$ cat src/rtl/sipo_receiver_pkg.sv
`default_nettype none
// ============================================================================
// Module      : sipo_receiver_pkg
// Description : Shared types and helpers for the SIPO serial receiver.
// Revision    : 1.0 - initial release
// ============================================================================
package sipo_receiver_pkg;

    typedef enum logic {
        S_IDLE  = 1'b0,
        S_SHIFT = 1'b1
    } t_Sipo_State;

    // Width of the bit counter for a given word width (never below 1 bit).
    function automatic int count_width(input int width);
        return (width > 1) ? $clog2(width) : 1;
    endfunction

endpackage : sipo_receiver_pkg
`default_nettype wire

$ cat src/rtl/sipo_output_holding_register.sv
`default_nettype none
// ============================================================================
// Module      : sipo_output_holding_register
// Description : Valid/ready output word register with sticky overrun flag.
// Revision    : 1.0 - initial release
// ============================================================================
module sipo_output_holding_register #(
    parameter int DATA_WIDTH = 4
) (
    input  logic                  clk,
    input  logic                  rst_n,
    input  logic                  i_clear,
    input  logic                  i_load,
    input  logic [DATA_WIDTH-1:0] i_load_data,
    input  logic                  i_ready,
    output logic [DATA_WIDTH-1:0] o_data,
    output logic                  o_valid,
    output logic                  o_overrun
);

    logic [DATA_WIDTH-1:0] r_data;
    logic                  r_valid;
    logic                  r_overrun;
    logic                  w_accept;
    logic                  w_free;

    assign w_accept = r_valid & i_ready;
    // The slot can take a new word when empty or being drained this same edge.
    assign w_free   = ~r_valid | i_ready;

    always_ff @(posedge clk or negedge rst_n) begin
        if (!rst_n) begin
            r_data    <= '0;
            r_valid   <= 1'b0;
            r_overrun <= 1'b0;
        end else begin
            if (i_load && w_free) begin
                r_data  <= i_load_data;
                r_valid <= 1'b1;
            end else if (w_accept) begin
                r_valid <= 1'b0;
            end

            if (i_clear) begin
                r_overrun <= 1'b0;
            end else if (i_load && !w_free) begin
                r_overrun <= 1'b1;
            end
        end
    end

    assign o_data    = r_data;
    assign o_valid   = r_valid;
    assign o_overrun = r_overrun;

endmodule : sipo_output_holding_register
`default_nettype wire

$ cat src/rtl/serial_in_parallel_out_sipo_receiver.sv
`default_nettype none
// ============================================================================
// Module      : serial_in_parallel_out_sipo_receiver
// Description : MSB-first serial-to-parallel receiver with valid/ready output.
// Revision    : 1.0 - initial release
// ============================================================================
module serial_in_parallel_out_sipo_receiver
    import sipo_receiver_pkg::*;
#(
    parameter int DATA_WIDTH  = 4,
    localparam int COUNT_WIDTH = count_width(DATA_WIDTH)
) (
    input  logic                   Clk_In,
    input  logic                   Reset_N_In,
    input  logic                   Enable_In,
    input  logic                   Clear_In,
    input  logic                   Shift_Data_Signal_In,
    input  logic                   Serial_Data_In,
    output logic [DATA_WIDTH-1:0]  Parallel_Data_Out,
    output logic                   Parallel_Valid_Out,
    input  logic                   Parallel_Ready_In,
    output logic [COUNT_WIDTH-1:0] Bit_Count_Out,
    output logic                   Overrun_Error_Out
);

    localparam logic [COUNT_WIDTH-1:0] c_LAST_COUNT = COUNT_WIDTH'(DATA_WIDTH - 1);

    t_Sipo_State            r_state;
    logic [DATA_WIDTH-1:0]  r_shift_register;
    logic [COUNT_WIDTH-1:0] r_bit_count;
    logic                   w_strobe;
    logic                   w_complete;
    logic [DATA_WIDTH-1:0]  w_next_word;

    // Clear outranks the strobe, so a clear cycle never consumes a bit.
    assign w_strobe    = Enable_In & Shift_Data_Signal_In & ~Clear_In;
    assign w_complete  = w_strobe && (r_state == S_SHIFT) && (r_bit_count == c_LAST_COUNT);
    assign w_next_word = {r_shift_register[DATA_WIDTH-2:0], Serial_Data_In};

    always_ff @(posedge Clk_In or negedge Reset_N_In) begin
        if (!Reset_N_In) begin
            r_state          <= S_IDLE;
            r_shift_register <= '0;
            r_bit_count      <= '0;
        end else if (Clear_In) begin
            r_state          <= S_IDLE;
            r_shift_register <= '0;
            r_bit_count      <= '0;
        end else if (w_strobe) begin
            r_shift_register <= w_next_word;
            if (w_complete) begin
                r_state     <= S_IDLE;
                r_bit_count <= '0;
            end else begin
                r_state     <= S_SHIFT;
                r_bit_count <= r_bit_count + 1'b1;
            end
        end
    end

    sipo_output_holding_register #(
        .DATA_WIDTH (DATA_WIDTH)
    ) u_holding (
        .clk         (Clk_In),
        .rst_n       (Reset_N_In),
        .i_clear     (Clear_In),
        .i_load      (w_complete),
        .i_load_data (w_next_word),
        .i_ready     (Parallel_Ready_In),
        .o_data      (Parallel_Data_Out),
        .o_valid     (Parallel_Valid_Out),
        .o_overrun   (Overrun_Error_Out)
    );

    assign Bit_Count_Out = r_bit_count;

endmodule : serial_in_parallel_out_sipo_receiver
`default_nettype wire

$ cat config.mk
export PLATFORM = ihp-sg13g2
export DESIGN_NAME = serial_in_parallel_out_sipo_receiver
export DESIGN_NICKNAME = d
export VERILOG_FILES = /design/src/rtl/sipo_receiver_pkg.sv /design/src/rtl/sipo_output_holding_register.sv /design/src/rtl/serial_in_parallel_out_sipo_receiver.sv
export SDC_FILE = /design/constraint.sdc
export NUM_CORES = 1
export LEC_CHECK = 0
export ABC_CLOCK_PERIOD_IN_PS = 1300
export BUFFER_PORTS_ARGS = -buffer_cell sg13g2_buf_2
export CAP_MARGIN = 30
export CORE_AREA = 18 18 81 84
export CTS_CLUSTER_SIZE = 8
export DETAILED_ROUTE_END_ITERATION = 7
export DIE_AREA = 0 0 99 102
export PLACE_DENSITY_LB_ADDON = 0.15
export REMOVE_ABC_BUFFERS = 1
export SKIP_LAST_GASP = 1
export SYNTH_ARGS = -nofsm -noshare
export SYNTH_HDL_FRONTEND = slang
export SYNTH_SLANG_ARGS = --single-unit
$ cat constraint.sdc
create_clock -name Clk_In -period 1.3 [get_ports Clk_In]
set_input_delay 0 -clock Clk_In [delete_from_list [all_inputs] [get_ports Clk_In]]
set_output_delay 0 -clock Clk_In [all_outputs]
set_load 0.01 [all_outputs]
After elaboration in Yosys (flattened, before gate mapping)

Cells that the tools add are included.

Equal/unequal tests: 1
Reductions and logical operators: 8
Add/sub/neg operators: 1
Bitwise logic cells: 6
Muxes and demuxes: 12

Operators with widths:

| operator                                                      | count |
|---|---|
| 1-bit 2-to-1 mux                                              | 7 |
| 2-bit 2-to-1 mux                                              | 3 |
| 3-bit 2-to-1 mux                                              | 2 |
| 2-bit nonzero test                                            | 3 |
| 1-bit logical AND                                             | 4 |
| 1-bit AND                                                     | 3 |
| 2-bit by 1-bit adder with 2-bit output, second input constant | 1 |
| 2-bit == test, second input constant                          | 1 |
| 1-bit NOT                                                     | 2 |
| 1-bit zero test                                               | 1 |
| 1-bit OR                                                      | 1 |

Bits in registers: 12
Bits of input ports: 7
Logic and storage cells: 34
Output and inout port bits: 8

Logic depth before layout (Yosys ltp)

Word-level depth: 7
Mapped depth: 4
Gate-level depth less buffers: 3

By module

A second synthesis with hierarchy kept.

Cell total of the unflattened synthesis: 45
Area, all modules: 947.1 um^2

By module, submodules not included:

| module                               | seq. area each (um^2) | area each (um^2) | cells an instance | instances |
|---|---|---|---|---|
| serial_in_parallel_out_sipo_receiver | 293.9                 | 520.7            | 29                | 1 |
| sipo_output_holding_register         | 293.9                 | 426.4            | 16                | 1 |

Worst setup path after synthesis

No wires, ideal clock.

Path type: reg2reg
Start point: register r_bit_count[0] (netlist: Bit_Count_Out[0])
End point: register u_holding.r_data[0] (netlist: u_holding.o_data[0])
Buffers on the path: 0
Clock period less this slack: 0.959 ns
Path slack: 0.341 ns
Data required time: 1.178 ns
Stages on the path, launching flop included: 4
Arrival: 0.837 ns
Library setup time: 0.122 ns
Path through: dfrbpq_1 nand3_1 nor4_2 mux2_1

Longest elaborated chain between the ends: 3

RTL lines:

| what                   | line                                       | text |
|---|---|---|
| from (decl)            | serial_in_parallel_out_sipo_receiver.sv:30 | `logic [COUNT_WIDTH-1:0] r_bit_count;` |
| from (signal assigned) | serial_in_parallel_out_sipo_receiver.sv:56 | `r_bit_count <= r_bit_count + 1'b1;` |
| 2-bit == test          | serial_in_parallel_out_sipo_receiver.sv:37 | `assign w_complete = w_strobe && (r_state == S_SHIFT) && (r_bit_count == c_LAST_COUNT);` |
| 1-bit logical AND      | serial_in_parallel_out_sipo_receiver.sv:37 |  |
| 1-bit logical AND      | sipo_output_holding_register.sv:37         | `if (i_load && w_free) begin` |
| to (signal assigned)   | sipo_output_holding_register.sv:38         | `r_data <= i_load_data;` |
| to (decl)              | sipo_output_holding_register.sv:21         | `logic [DATA_WIDTH-1:0] r_data;` |

Every way passes these cells.
A chain may end at the register's enable or synchronous reset.

Worst setup path in the final report

Start point: register r_bit_count[0] (netlist: Bit_Count_Out[0])
End point: register u_holding.r_data[3] (netlist: u_holding.o_data[3])

Same word-level chain as after synthesis.

==> metrics.cfg <==
[clock_network]
cts_tree = built
clk_pin_slew_worst_paths_ns = 0.07
cts_root_buf = buf_2
htree_levels = 1
ctsResizeCount = 0
cts_buffers = 3
hold_buffers = 0
postCtsSetupRepairBufs = 0
cts_buffer_depth = 2
cts.sinks = 12
worstSkewPairLatency_ns = 0.17

[worst_setup_path]
critPathMaxStageDelay_ns = 0.30
crit_required_ns = 1.35
rrSetupSlack_ns = 0.25
path_cells = nand3_1 -> nor4_2 -> mux2_1
cp.arrival_ns = 1.10
endpoint_kind = flop
critPathMaxFanout = 4
worstSetupPathType = reg2reg
slowest_stage = nor4_2
start_kind = flop

[synthesis]
synth_comb_area_leader = simple AND/OR/NAND/NOR gates
yosys_warnings = 1
synth_xor_area_frac = 0.0313
avgSynthCellArea_um2 = 20.6
syn_inst = 45
synth-compound-area-share = 0.0391
synth_top_area_frac = 0.634
synth_flop_cell = dfrbpq_1
yosysMostFrequentCell = dfrbpq_1
synth_commonest_cells = 12 x dfrbpq_1, 6 x nand2_1, 4 x a21oi_1, 4 x mux2_1, 4 x nor2_1
muxShareOfSynthArea = 0.0783
synth_area_leaders = dfrbpq_1 63%, mux2_1 7.8%, nand2_1 4.7%
seq_area_frac_synth = 0.634
synthesis.area_um2 = 927
synth_area_leader_cell = dfrbpq_1
ys_types = 17
synthSimpleGateAreaFrac = 0.196
ys_ff_latch = 12

[routing]
route.detailed.drc = 0
dr_wl_metal3_um = 766
wire_per_inst_um = 25.9
drt.antenna.violating_nets = 0
via_per_inst = 5.27
drt-initial-drc-count = 17
dr.pass1.iters = 3
wl_mm = 1.60
dr_wl_metal4_um = 0
highest_layer = Metal3
num_vias = 327
drt-metal2-wl_um = 838

[placement]
routabilityCongestion = 0.463
portBuffers = 14
hpwl_mm = 1.28

[sta]
drv_slew = 0
max_slew_margin = 0.891
fin_crit_sh = 0.809
final-hold-violation-count = 0
clock_skew_ns = 0.00763
rsz0062_at_grt = false
min_period_ns = 1.05
max_freq_ghz = 0.950
setup_violations = 0
tightest_slew_ns = 0.274
setup_tns_ns = 0
fanout_violations = 0

[die]
dieArea_mm2 = 0.0101
row_count = 17
well_tap_count = 0
ioPinCount = 15
core_mm2 = 0.00401
die-height_um = 102
fp.dieW_um = 99
start_util = 0.231

[power_and_ir_drop]
vdd_drop_max_mv = 1.60
p_seq_frac = 0.777
switching_share = 0.139
combPwrFrac = 0.047
p_clk_frac = 0.176
leakage_nw = 186
p_switching_uw = 90.8
p_per_area_mw_per_mm2 = 606
intPower_uw = 564

[status]
status = completed

[global_route]
grt_max_degree = 9
grt_overflow = 0
first_global_vias = 378
gr-usage-all-layers = 0.0249
grt_pass1_wl_mm = 2.53
antenna_found_initial = 0

[cells_and_area]
antennaDiodeCount = 0
drive_gt1_frac = 0.306
nNetsFinal = 71
synthToLayoutAreaGrowth_pct = 16.6
utilization = 0.270

[run]
drv_cap = 0

[min_path]
hold_path_class = in2reg

per-layer routing:
| layer | global-route usage | vias up |
|---|---|---|
| Metal2 | 0.0555 | 133 |
| Metal4 | 0 | 0 |
| Metal1 | - | 194 |
| Metal3 | 0.0450 | 0 |
| Metal5 | 0 | - |
cell usage in the layout, fill, tap and decap left out, types with 2 or more instances in the layout:
cell type and n:
nand3_1 2, nand2_1 6, nor2_1 4, buf_2 17
dfrbpq_1 12, nor3_1 2, a21oi_1 4, buf_1 2
mux2_1 4
logic make-up (layout without fill, tap and decap cells):
group / after synthesis / after routing
buffers and inverters: 3 / 20
muxes: 4 / 4
AOI/OAI and AO/OA: 4 / 4
DFF: 12 / 12
and+or+nand+nor: 20 / 20
xor gates and xnor gates: 2 / 2
final cells by class:
type | instances | area (um^2)
repair buffers | 16 | 142
inverters | 1 | 5.44
multi-input cells | 30 | 319
fillers | 280 | 2930
flip-flops and latches | 12 | 588
clock buffers | 3 | 27.2
worst paths after layout:
kind / start / cells after the start / end
setup / recovery: Bit_Count_Out[0] / 3 / u_holding.o_data[3]
hold / removal: Serial_Data_In / 3 / r_shift_register[0]
setup reg to reg: Bit_Count_Out[0] / 3 / u_holding.o_data[3]
hold reg to reg: u_holding.o_overrun / 2 / u_holding.o_overrun
max in group asynchronous: Reset_N_In / 2 / r_shift_register[2]
min in group asynchronous: Reset_N_In / 1 / Bit_Count_Out[1]
registers in the layout, summed over array words and instances, names as in the netlist:
signal,flops
u_holding.o_overrun,1
r_shift_register,3
u_holding.o_data,4
Bit_Count_Out,2
u_holding.o_valid,1
r_state,1
through the flow:
step | hold slack (ns) | setup slack [ns] | std cells | instance area, um^2 | power (mW)
finish | 0.0137 | 0.248 | 62 | 1080 | 0.655
global route | 0.00372 | 0.123 | 62 | 1080 | 0.679
CTS | 0.00351 | 0.232 | 62 | 1080 | 0.663
detailed placement | 0.195 | 0.263 | 59 | 1050 | 0.550
global placement | 0.195 | 0.306 | 59 | 1050 | 0.550
floorplan | 0.0527 | 0.341 | 43 | 913 | 0.528
power groups by stage:
stage / Combinational [mW] / Clock [mW] / Sequential [mW]
after floorplan: 0.00949 / 0 / 0.519
after global placement: 0.0318 / 0 / 0.518
after detailed placement: 0.0317 / 0 / 0.519
after CTS: 0.0318 / 0.123 / 0.508
after global routing: 0.0345 / 0.136 / 0.508
final: 0.0306 / 0.116 / 0.509
worst max-delay path, delay by kind of cell, from the launching register on:
family        cells  cell delay, ns
simple gates      2            0.48
flops             1            0.23
mux               1            0.22
Note: power is estimated with default switching activity, not from simulation.
